[src/rtl/instr_assembler.sv]
// Instruction assembler: collects an opcode and its operand bytes from the fetch stream
// and presents the finished word through a single-entry valid/ready output register.
module instr_assembler #(
    parameter bit EMIT_NOP = 1'b1,
    parameter int CNT_W    = 16
) (
    input  logic             clk,
    input  logic             rst,
    input  logic             flush,
    input  logic [7:0]       byte_in,
    input  logic             byte_valid,
    output logic             byte_ready,
    input  logic             out_ready,
    output logic             instr_valid,
    output logic [7:0]       instr_op,
    output logic [7:0]       instr_r1,
    output logic [7:0]       instr_r2,
    output logic [15:0]      instr_data,
    output logic [2:0]       instr_len,
    output logic             instr_illegal,
    output logic [CNT_W-1:0] instr_count
);

    typedef enum logic [1:0] {S_OP, S_B1, S_B2, S_B3} state_e;

    function automatic logic [2:0] op_len(input logic [7:0] op);
        case (op)
            8'h01, 8'h02:        op_len = 3'd3;
            8'h03, 8'h04, 8'h05: op_len = 3'd4;
            default:             op_len = 3'd1;
        endcase
    endfunction

    state_e      state_q, state_d;
    logic [7:0]  op_q, op_d;
    logic [7:0]  r1_q, r1_d;
    logic [7:0]  r2_q, r2_d;
    logic [15:0] data_q, data_d;
    logic        complete;
    logic        accept;
    logic        load;

    logic             valid_q;
    logic [7:0]       out_op_q, out_r1_q, out_r2_q;
    logic [15:0]      out_data_q;
    logic [2:0]       out_len_q;
    logic             out_ill_q;
    logic [CNT_W-1:0] cnt_q;

    assign byte_ready = !flush && (!valid_q || out_ready);
    assign accept     = byte_valid && byte_ready;
    assign load       = accept && complete;

    // NOTE: every variable written here gets a default first, so no path leaves it
    // unassigned and no latch is inferred.
    always_comb begin
        state_d  = state_q;
        op_d     = op_q;
        r1_d     = r1_q;
        r2_d     = r2_q;
        data_d   = data_q;
        complete = 1'b0;
        case (state_q)
            S_OP: begin
                op_d   = byte_in;
                r1_d   = 8'h00;
                r2_d   = 8'h00;
                data_d = 16'h0000;
                if (op_len(byte_in) == 3'd1) complete = (byte_in != 8'h00) || EMIT_NOP;
                else                         state_d  = S_B1;
            end
            S_B1: begin
                state_d = S_B2;
                if (op_q == 8'h05) data_d[7:0] = byte_in;
                else               r1_d        = byte_in;
            end
            S_B2: begin
                case (op_q)
                    8'h01:   begin data_d = {8'h00, byte_in}; complete = 1'b1; end
                    8'h02:   begin r2_d = byte_in;            complete = 1'b1; end
                    8'h05:   begin data_d[15:8] = byte_in;    state_d = S_B3;  end
                    default: begin data_d[7:0]  = byte_in;    state_d = S_B3;  end
                endcase
            end
            S_B3: begin
                complete = 1'b1;
                if (op_q == 8'h05) r1_d         = byte_in;
                else               data_d[15:8] = byte_in;
            end
            default: state_d = S_OP;
        endcase
        if (complete) state_d = S_OP;
    end

    // NOTE: sequential state uses non-blocking assignments so every register samples
    // pre-edge values, independent of statement order.
    always_ff @(posedge clk or negedge rst) begin
        if (!rst) begin
            state_q    <= S_OP;
            op_q       <= '0;
            r1_q       <= '0;
            r2_q       <= '0;
            data_q     <= '0;
            valid_q    <= 1'b0;
            out_op_q   <= '0;
            out_r1_q   <= '0;
            out_r2_q   <= '0;
            out_data_q <= '0;
            out_len_q  <= '0;
            out_ill_q  <= 1'b0;
            cnt_q      <= '0;
        end else if (flush) begin
            state_q <= S_OP;
            op_q    <= '0;
            r1_q    <= '0;
            r2_q    <= '0;
            data_q  <= '0;
            valid_q <= 1'b0;
        end else begin
            if (accept) begin
                state_q <= state_d;
                op_q    <= op_d;
                r1_q    <= r1_d;
                r2_q    <= r2_d;
                data_q  <= data_d;
            end
            // A completion on the same edge as a handoff overwrites the slot and keeps valid high.
            if (load) begin
                valid_q    <= 1'b1;
                out_op_q   <= op_d;
                out_r1_q   <= r1_d;
                out_r2_q   <= r2_d;
                out_data_q <= data_d;
                out_len_q  <= op_len(op_d);
                out_ill_q  <= op_d > 8'h05;
                cnt_q      <= cnt_q + 1'b1;
            end else if (out_ready) begin
                valid_q <= 1'b0;
            end
        end
    end

    assign instr_valid   = valid_q;
    assign instr_op      = out_op_q;
    assign instr_r1      = out_r1_q;
    assign instr_r2      = out_r2_q;
    assign instr_data    = out_data_q;
    assign instr_len     = out_len_q;
    assign instr_illegal = out_ill_q;
    assign instr_count   = cnt_q;

endmodule
[config.mk]
export PLATFORM = ihp-sg13g2
export DESIGN_NAME = instr_assembler
export DESIGN_NICKNAME = d
export VERILOG_FILES = /design/src/rtl/instr_assembler.sv
export SDC_FILE = /design/constraint.sdc
export NUM_CORES = 1
export LEC_CHECK = 0
export BUFFER_PORTS_ARGS = -buffer_cell sg13g2_buf_4
export CAP_MARGIN = 0
export CORE_MARGIN = 25
export CORE_UTILIZATION = 57
export DETAILED_ROUTE_END_ITERATION = 10
export PLACE_DENSITY = 0.81
export SLEW_MARGIN = 40
export SYNTH_ARGS = -nofsm -noshare
export SYNTH_HDL_FRONTEND = slang
export SYNTH_SLANG_ARGS = --single-unit
[constraint.sdc]
create_clock -name clk -period 1.7 [get_ports clk]
set_input_delay 0.255 -clock clk [delete_from_list [all_inputs] [get_ports clk]]
set_output_delay 0.255 -clock clk [all_outputs]
set_load 0.05 [all_outputs]
# [After elaboration in Yosys (flattened, before gate mapping)]
# Cells that the tools add are included.
[totals] reg_bits=103 output_inout_bits=62 in_bits=13 wordCells=88
[op_classes] addsub=1 mux=35 n_eq_ne=19 n_lt_le_gt_ge=1 n_reduce_logical=18 bitwise=1
[ops] cell="8-bit 2-to-1 mux" n=13
[ops] cell="8-bit one-hot mux with 3 select lines" n=3
[ops] cell="8-bit by 2-bit equality test with 1-bit output (second input constant)" n=5
[ops] cell="8-bit by 3-bit equality test with 1-bit output (second input constant)" n=5
[ops] cell="16-bit 2-to-1 mux" n=2
[ops] cell="8-bit one-hot mux with 2 select lines" n=2
[ops] cell="8-bit by 1-bit equality test with 1-bit output (second input constant)" n=3
[ops] cell="16-bit by 1-bit adder with 16-bit output (second input constant)" n=1
[ops] cell="3-bit one-hot mux with 2 select lines" n=2
[ops] cell="2-bit 2-to-1 mux" n=5
[ops] cell="8-bit by 3-bit greater-than comparator with 1-bit output (second input constant)" n=1
[ops] cell="4-bit != test (second input constant)" n=2
[ops] cell="2-bit OR reduction" n=4
[ops] cell="2-bit one-hot mux with 3 select lines" n=1
[ops] cell="3-bit OR reduction" n=2
[ops] cell="1-bit 2-to-1 mux" n=5
[ops] cell="5-bit nonzero test" n=1
[ops] cell="2-bit equality test (second input constant)" n=2
[ops] cell="4-bit AND reduction" n=1
[ops] cell="3-bit by 1-bit equality test with 1-bit output (second input constant)" n=1
[ops] cell="1-bit logical AND" n=3
[ops] cell="3-bit 2-to-1 mux" n=1
[ops] cell="1-bit one-hot mux with 3 select lines" n=1
[ops] cell="3-bit nonzero test" n=1
[ops] cell="other kinds (7)" n=8

# [Depth between registers and ports, before layout]
# Gate-level depths: netlist of the first run.
[logic_depth] ltp_word=10 mapped_depth=10 ltp_nobuf=6

# [Worst setup path before layout of the first run]
# Ideal clock, no wire load.
[synth_path] kind="register to register" startpoint="reg valid_q (netlist: instr_valid)" endpoint="reg cnt_q[15] (netlist: instr_count[15])" path_buffers=2 period_less_slack_ps=1396 setup_ps=129 setup_slack_ps=304 required_time_ps=1571 path_stages_with_launch=9 arrival_ps=1267 path_cell_list="dfrbpq_1 > nor2b_1 > nor3_2 > and3_1 > buf_1 > and4_1 > buf_8 > nand4_1 > xnor2_1"
[synth_between] elab_chain_cells=6
[synth_lines] element="from (decl)" line_no="43" text="logic valid_q;"
[synth_lines] element="from (signal assigned)" line_no="104" text="valid_q <= 1'b0;"
[synth_lines] element="from (signal assigned)" line_no="118" text="valid_q <= 1'b0;"
[synth_lines] element="from (signal assigned)" line_no="129" text="valid_q <= 1'b1;"
[synth_lines] element="1-bit logical NOT" line_no="50" text="assign byte_ready = !flush && (!valid_q || out_ready);"
[synth_lines] element="1-bit logical OR" line_no="50"
[synth_lines] element="1-bit logical AND" line_no="50"
[synth_lines] element="1-bit logical AND" line_no="51" text="assign accept = byte_valid && byte_ready;"
[synth_lines] element="1-bit logical AND" line_no="52" text="assign load = accept && complete;"
[synth_lines] element="2-bit AND reduction (no source line)"
[synth_lines] element="to (signal assigned)" line_no="136" text="cnt_q <= cnt_q + 1'b1;"
[synth_lines] element="to (decl)" line_no="48" text="logic [CNT_W-1:0] cnt_q;"
# No other way between the ends.
# A chain may end at the register's enable or synchronous reset.

# [Final worst setup path of the first run]
[layout_path] startpoint="reg op_q[0]" endpoint="reg out_op_q[6] (netlist: instr_op[6])"
[layout_between] elab_chain_cells=6 elab_cells_between_ends=7 classes_between="eq/ne: 2; mux: 2; reduce/logical: 3"
[layout_lines] element="from (decl)" line_no="35" text="logic [7:0] op_q, op_d;"
[layout_lines] element="from (signal assigned)" line_no="122" text="op_q <= op_d;"
[layout_lines] element="8-bit by 2-bit equality test with 1-bit output / 8-bit by 1-bit equality test with 1-bit output (equally long branches)" line_no="78" text="case (op_q)"
[layout_lines] element="2-bit OR reduction (no source line) *"
[layout_lines] element="1-bit 2-to-1 mux *" line_no="78"
[layout_lines] element="1-bit one-hot mux with 3 select lines *" line_no="63" text="case (state_q)"
[layout_lines] element="1-bit logical AND *" line_no="52"
[layout_lines] element="2-bit AND reduction (no source line) *"
[layout_lines] element="to (signal assigned)" line_no="130" text="out_op_q <= op_d;"
[layout_lines] element="to (decl)" line_no="44" text="logic [7:0] out_op_q, out_r1_q, out_r2_q;"
# Mark *: on every way between the ends. The rest lies on a longest branch, timed or not.

==> impl_metrics.toml, run 1 <==
[run_status]
status = "finished, violations left"
violations = "fanout limit"

[clock_tree]
cts-buffers-inserted = 17
cts_tree = "built"
clock_sink_count = 103
ctsHoldBuffers = 0
htree_levels = 4
cts_setup_buffers = 1
clk_pin_slew_ps = 40
ctsRootBufferMaster = "buf_4"
clk_latency_ps = 340
ctsLongestPathBuffers = 2
cts_resized = 0

[pwr]
p_leak_nw = 383
switching_share_pct = 21.8
p_per_area_mw_per_mm2 = 539
pwr-share-seq_pct = 62.2
ir_drop_mv = 11.7
intPower_w = 0.00457
p_clk_share_pct = 22.6
combinationalPowerShare_pct = 15.2
power_w = 0.00585
p_switching_w = 0.00127

[routing]
drc_errors = 0
drt-initial-drc-count = 283
vias = 4308
highest_layer = "Metal4"
routed_wl_um = 18200
wl_per_cell_um = 27.2
wl_metal2_um = 9160
wl_metal4_um = 524
drtAntennaViolNets = 0
dr_wl_metal3_um = 8520
via_per_inst = 6.44
dr.pass1.iters = 4

[yosys]
synth_comb_area_leader = "simple AND/OR/NAND/NOR gates"
synth-simple-area-share_pct = 18.3
ys_seq_elements = 103
netlist_instances = 543
ys_seq_area_share_pct = 54.4
syn_area_mm2 = 0.00928
yosys_most_used_dff = "dfrbpq_1"
synth.avg_cell_area_um2 = 17.1
synth_cell_type_count = 29
synth-compound-area-share_pct = 15.1
synthMuxAreaShare_pct = 2.54
synth_xor_xnor_area_share_pct = 2.82
ys_warn_count = 1
syn_nets = 556

[sta]
layout_worst_path_cycle_share_pct = 92.9
finClkSkew_ps = 4.16
max_freq_mhz = 633
tightest_slew_ps = 453
rsz0062_at_grt = "no"
hold_viol_final = 0
max-slew-margin-rel_pct = 81.9
timing.final.crit_period_ps = 1580
slew_violations = 0
setup_viol = 0
whs_ps = 104
fanout_violations = 1

[floorplan]
die_h_um = 178
num_rows = 33
die_area_mm2 = 0.0315
io-pin-count = 75
start_util_pct = 58.7
core_area_mm2 = 0.0158
dieWidth_um = 178
taps = 0

[placement]
numPortBuffers = 74
hpwl_um = 14300
place.gp.congestion = 0.565

[global_route]
grt_pass1_vias = 4351
grt_overflow = 0
grt_usage_pct = 8.01
antenna_found_initial = 0
grt_pass1_wl_um = 29000
grt_max_degree = 17

[final_layout]
final_common_cell = "dfrbpq_1"
area_growth_syn_to_layout_pct = 17.0
final_cell_mix = "dfrbpq_1 (103), buf_4 (78), buf_1 (67)"
nNetsFinal = 675
drive_above_1_share_pct = 15.8
diodes = 0
nFillCells = 729

[worst_setup_path]
worst-r2r-setup-slack_ps = 120
cp_max_fo = 8
worstSetupPathType = "reg -> reg"
cpPeakStageDelay_ps = 240
worst_setup_path_end_kind = "register"
cp.required_ps = 1900
startpoint_type = "register"
crit_chain = "xor2_1 > nand4_1 > a22oi_1 > buf_1 > nand3_1 > buf_4 > buf_4 > buf_1 > o21ai_1"
crit_slowest_cell = "dfrbpq_1"
crit_arrival_ps = 1780

[job]
drv_cap = 0

[worst_hold_path]
hold_class = "in -> reg"
layer usage:
metal | GRT usage, % | up-vias
Metal5 | 0 | -
Metal3 | 13.1 | 98
Metal1 | - | 2197
Metal2 | 19.7 | 2013
Metal4 | 0 | 0
worst paths after layout:
| path | start | to | cells after the start |
|---|---|---|---|
| max in group asynchronous | rst | r2_q[5] | 3 |
| max reg2reg | op_q[0] | instr_op[6] | 9 |
| min in group asynchronous | rst | op_q[4] | 1 |
| min | byte_valid | instr_valid | 3 |
| min reg2reg | instr_r1[5] | instr_r1[5] | 2 |
| max | op_q[0] | instr_op[6] | 9 |
state kept, by name, indices dropped and copies added, names as in the netlist:
name,count
data_q,16
instr_count,16
instr_data,16
instr_op,8
instr_r1,8
instr_r2,8
op_q,8
r1_q,8
r2_q,8
instr_len,3
state_q,2
instr_illegal,1
instr_valid,1
power groups by stage:
stage,clock network [W],logic [W],registers (W)
4_1_cts,0.00135,0.000906,0.00364
3_5_place_dp,0,0.000904,0.00367
6_report,0.00132,0.000892,0.00364
3_3_place_gp,0,0.000884,0.00367
5_1_grt,0.00143,0.000957,0.00366
2_1_floorplan,0,0.000239,0.00395
worst max-delay path: cells and delay by family, from the launching register on:
kind / cells / cell delay [ps]
and+or+nand+nor: 2 / 290
AOI/OAI and AO/OA: 2 / 270
DFF: 1 / 240
buffers and inverters: 4 / 510
xor gates and xnor gates: 1 / 130
synthesized netlist by cell type (all sizes together), types with 12 or more instances:
cell type | n | area (um2)
a21oi | 54 | 495
a22oi | 35 | 380
and2 | 18 | 163
buf | 48 | 503
dfrbpq | 103 | 5050
inv | 23 | 125
mux2 | 13 | 236
nand2 | 47 | 341
nand3 | 38 | 345
nor2 | 43 | 319
nor2b | 12 | 109
o21ai | 43 | 390
xnor2 | 13 | 189
cells by family after synthesis:
logic type,after synthesis
xor gates and xnor gates,18
and+or+nand+nor,195
buffers and inverters,71
DFF,103
AOI/OAI and AO/OA,143
muxes,13
per-stage QoR:
| stage | cells | setup TNS, ps | util, % | instance area (um2) | setup slack, ps |
|---|---|---|---|---|---|
| detailed placement | 642 | -29.2 | 65.8 | 10400 | -16.3 |
| global route | 669 | 0 | 68.7 | 10900 | 23.1 |
| CTS | 669 | 0 | 68.7 | 10900 | 161 |
| finish | 669 | 0 | 68.7 | 10900 | 121 |
| global placement | 640 | 0 | 65.7 | 10400 | 150 |
| floorplan | 543 | 0 | - | 9280 | 304 |
area by class of cell:
class | count | area, um2 | area share, %
multi-input cells | 369 | 3600 | 33.2
flip-flops and latches | 103 | 5050 | 46.5
inverters | 23 | 125 | 1.15
repair buffers | 148 | 1640 | 15.1
clock buffers | 17 | 392 | 3.61
clock inverters | 9 | 49.0 | 0.451
Note: power is estimated with default switching activity, not from simulation.
==> inputs of run 2 (changes only) <==
Settings changed: ABC_CLOCK_PERIOD_IN_PS set to 1700, CORE_ASPECT_RATIO set to 2, MAX_ROUTING_LAYER set to Metal4.
==> run 2 against run 1 <==
  * The flow still finishes with violations (fanout limit)
  * Global-route usage grew 4.0 points
  * Cell area grew 3.2%
  * Largest cell class unchanged
  * Combinational power grew 1%
  * Largest power group unchanged
  * Core utilization grew 1.6 points
  * Final cell count shrank 0.15%
  * Die area grew 2.5%
  * Worst setup slack lost 25 ps
  * Register-to-register slack lost 20 ps
  * Clock skew grew 7.3 ps
==> impl_metrics.toml, run 2 (synthesis results as in run 1) <==
[run_status]
status = "finished, violations left"
violations = "fanout limit"

[worst_setup_path]
reg2regPathDepth = 8
cp_max_fo = 8
worstSetupPathType = "reg -> reg"
crit_path_end = "instr_op[6]"
rr_endpoint = "instr_op[6]"
worst-r2r-setup-slack_ps = 100
crit_arrival_ps = 1770
cpPeakStageDelay_ps = 230
critical_path.most_common_cell = "buf_2"
cp-startpoint = "op_q[0]"
crit_chain = "xor2_1 > nand4_1 > a22oi_1 > buf_2 > nand3_1 > buf_2 > buf_1 > o21ai_1"
crit_slowest_cell = "dfrbpq_1"
worst_setup_path_end_kind = "register"
startpoint_type = "register"
cp.required_ps = 1860
r2r_start = "op_q[0]"

[final_layout]
multi_input_area_mm2 = 0.00360
nFillCells = 712
nNetsFinal = 674
area_growth_syn_to_layout_pct = 20.8
final_common_cell = "dfrbpq_1"
final_cell_mix = "dfrbpq_1 (103), buf_4 (74), buf_1 (67)"
design_area_mm2 = 0.0112
regArea_mm2 = 0.00505
diodes = 0
drive_above_1_share_pct = 15.9

[pwr]
ir_drop_mv = 5.98
power_w = 0.00667
p_leak_nw = 381
p_per_area_mw_per_mm2 = 596

[routing]
drt-initial-drc-count = 411
drc_errors = 0
wl_metal2_um = 11400
routed_wl_um = 20100
via_per_inst = 6.87
wl_per_cell_um = 30.1
dr_wl_metal3_um = 7110
wl_metal4_um = 1610
vias = 4588
drtAntennaViolNets = 0
dr.pass1.iters = 5

[floorplan]
dieWidth_um = 140
die_h_um = 230
core_area_mm2 = 0.0159
start_util_pct = 58.2
io-pin-count = 75
die_area_mm2 = 0.0323
taps = 0
num_rows = 47

[clock_tree]
clock_sink_count = 103
htree_levels = 4
ctsLongestPathBuffers = 2
ctsHoldBuffers = 0
clk_pin_slew_ps = 30
cts-buffers-inserted = 17
clk_latency_ps = 300
ctsRootBufferMaster = "buf_8"
cts_tree = "built"

[sta]
tns_ps = 0
setup_viol = 0
finClkSkew_ps = 11.5
hold_viol_final = 0
layout_worst_path_cycle_share_pct = 94.4
timing.final.crit_period_ps = 1600
max-slew-margin-rel_pct = 83.0
tightest_slew_ps = 425
slew_violations = 0
fanout_violations = 1
rsz0062_at_grt = "no"
max_freq_mhz = 623

[global_route]
grt_overflow = 0
grtUsagemetal3_pct = 10.4
use_metal4_pct = 0.802
grt_usage_pct = 12.0
grt_max_degree = 17
metal2_usage_pct = 25.1
grt_pass1_vias = 4303
busiest_layer = "Metal2"
grt_pass1_wl_um = 31000
antenna_found_initial = 0

[placement]
place.gp.congestion = 0.668
numPortBuffers = 74
placed_area_mm2 = 0.0104
hpwl_um = 15600

[job]
drv_cap = 0

[worst_hold_path]
hold_class = "in -> reg"
-- run 2: worst min path at each step --
stage	startpoint	to	slack, ps	cells past startpoint
floorplan	data_q[10]	data_q[10]	280	2
global route	rst	data_q[8]	110	1
finish	flush	state_q[1]	130	2
detailed placement	instr_r1[3]	instr_r1[3]	280	2
CTS	flush	state_q[1]	120	2
global placement	instr_count[15]	instr_count[15]	280	1
-- run 2: report_power, final --
part	switching (W)	internal, W
clock	0.000706	0.00142
combinational	0.000581	0.000320
sequential	0.000108	0.00353
total	0.00140	0.00528
-- run 2: metrics by stage --
step                worst slack (ps)  instances  util [%]  hold WS, ps
floorplan                        304        543         -          278
global placement                 161        640      65.1          279
detailed placement              86.6        640      65.1          279
CTS                             75.6        666      70.1          122
global route                    5.29        668      70.2          114
finish                          95.7        668      70.2          135
-- run 2: routing by layer --
metal	share of wire, %	vias up
Metal1	-	2194
Metal2	57	2144
Metal3	35	250
Metal4	8.0	0
Metal5	0	-
-- run 2: cell type report --
cell class | count | share of cell area [%]
sequential | 103 | 45.0
multi-input combinational | 369 | 32.2
inverter | 23 | 1.12
clock buffer | 17 | 6.69
clock inverter | 9 | 0.437
timing repair buffer | 147 | 14.5
-- run 2: worst max-delay path: cells and delay by family, from the launching register on --
| kind | cells | cell delay, ps |
|---|---|---|
| compound gates | 2 | 320 |
| xor+xnor | 1 | 140 |
| buf+inv | 3 | 470 |
| flops | 1 | 230 |
| simple gates | 2 | 310 |
-- run 2: repair_timing --
action	in CTS	in global routing
setup endpoints to repair	0	17
resized for setup	0	2
setup buffers	0	2
==> inputs of run 3 (changes only) <==
Settings changed: CORE_UTILIZATION 57 to 45, PLACE_DENSITY 0.81 to 0.66.
==> run 3 against run 2 <==
  * The flow still finishes with violations (fanout limit)
  * Register-to-register slack improved by 50 ps
  * Core utilization down 14 points
  * Power about the same
  * Non-clock buffer count up 12
  * Clock power barely moved
  * Count of clock-buffer cells in the layout unchanged
  * Critical path depth shrank 1
  * Critical endpoint is now instr_count[15]
  * Largest power group unchanged
==> impl_metrics.toml, run 3 (synthesis results as in run 1) <==
[floorplan]
start_util_pct = 45.9
dieWidth_um = 152
die_h_um = 253
die_area_mm2 = 0.0383
io-pin-count = 75
core_area_mm2 = 0.0202
taps = 0
num_rows = 53

[worst_setup_path]
reg2regPathDepth = 7
worst-r2r-setup-slack_ps = 150
worstSetupPathType = "reg -> reg"
cp-startpoint = "op_q[1]"
cp.required_ps = 1880
startpoint_type = "register"
worst_setup_path_end_kind = "register"
r2r_start = "op_q[1]"
crit_path_end = "instr_count[15]"
cp_max_fo = 5
crit_arrival_ps = 1730
rr_endpoint = "instr_count[15]"

[final_layout]
utilization_pct = 56.0
final_cell_mix = "dfrbpq_1 (103), buf_4 (76), buf_1 (74)"
drive_above_1_share_pct = 16.2
nNetsFinal = 686
diodes = 0
final_common_cell = "dfrbpq_1"
area_growth_syn_to_layout_pct = 21.9

[sta]
hold_viol_final = 0
slew_violations = 0
tightest_slew_ps = 424
layout_worst_path_cycle_share_pct = 91.2
tns_ps = 0
max_freq_mhz = 645
whs_ps = 146
rsz0062_at_grt = "no"
setup_viol = 0
max-slew-margin-rel_pct = 83.1
timing.final.crit_period_ps = 1550
finClkSkew_ps = 21.0
fanout_violations = 1

[job]
drv_cap = 0

[clock_tree]
ctsRootBufferMaster = "buf_8"
ctsLongestPathBuffers = 2
cts_resized = 0
clock_sink_count = 103
ctsHoldBuffers = 0
clk_pin_slew_ps = 30
cts-buffers-inserted = 17
cts_setup_buffers = 0
clk_latency_ps = 310
cts_tree = "built"
htree_levels = 4

[pwr]
p_per_area_mw_per_mm2 = 591
power_w = 0.00668
p_leak_nw = 633
ir_drop_mv = 8.88

[global_route]
grt_pass1_vias = 4333
grtUsagemetal3_pct = 9.03
antenna_found_initial = 0
grt_usage_pct = 10.0
metal2_usage_pct = 20.8
grt_max_degree = 17
use_metal4_pct = 0.444
grt_pass1_wl_um = 31200
busiest_layer = "Metal2"
grt_overflow = 0

[routing]
routed_wl_um = 20100
dr.pass1.iters = 4
wl_per_cell_um = 29.6
drtAntennaViolNets = 0
drt-initial-drc-count = 282
drc_errors = 0
via_per_inst = 6.54
vias = 4448

[run_status]
violations = "fanout limit"
status = "finished, violations left"

[worst_hold_path]
hold_class = "in -> reg"
hp-start = "byte_valid"
whs_path_depth = 3

[placement]
place.gp.congestion = 0.669
hpwl_um = 16000
numPortBuffers = 74
[run 3: cell count changes in the layout (fill, tap and decap cells not counted), sizes merged]
cell	previous run	this run
buf	164	176
[run 3: layout make-up]
| cell class | count | area, um2 |
|---|---|---|
| Inverter | 23 | 125 |
| Timing Repair Buffer | 159 | 1740 |
| Multi-Input combinational cell | 369 | 3600 |
| Sequential cell | 103 | 5050 |
| Clock buffer | 17 | 749 |
| Clock inverter | 9 | 49.0 |
| Fill cell | 1080 | 8890 |
[run 3: critical path, stage by stage (launching register included)]
cell      delay (ps)
dfrbpq_1         240
xor2_1           140
nand4_1          170
a22oi_1          190
buf_2            130
and4_1           230
nand4_1          180
xnor2_1          130
[run 3: worst min-delay path by stage]
stage / endpoint
global placement: instr_count[15]
floorplan: data_q[10]
global route: data_q[5]
detailed placement: instr_r1[5]
CTS: instr_valid
finish: instr_valid
[run 3: metrics by stage]
step / cell area [um2] / worst slack, ps / std cells
global placement: 10500 / 241 / 651
CTS: 11300 / 156 / 677
global route: 11300 / 10.1 / 680
detailed placement: 10500 / 199 / 651
finish: 11300 / 150 / 680
floorplan: 9280 / 304 / 543
[run 3: layer usage]
layer	part of all wire [%]	routed length [um]	vias up
Metal4	6.0	1200	0
Metal5	0	0	-
Metal3	37	7420	165
Metal1	-	-	2214
Metal2	57	11500	2069
[run 3: power breakdown]
part / switching, W / internal (W) / total, W
registers: 0.000112 / 0.00353 / 0.00365
clock network: 0.000706 / 0.00143 / 0.00213
logic: 0.000575 / 0.000327 / 0.000902
total: 0.00139 / 0.00529 / 0.00668
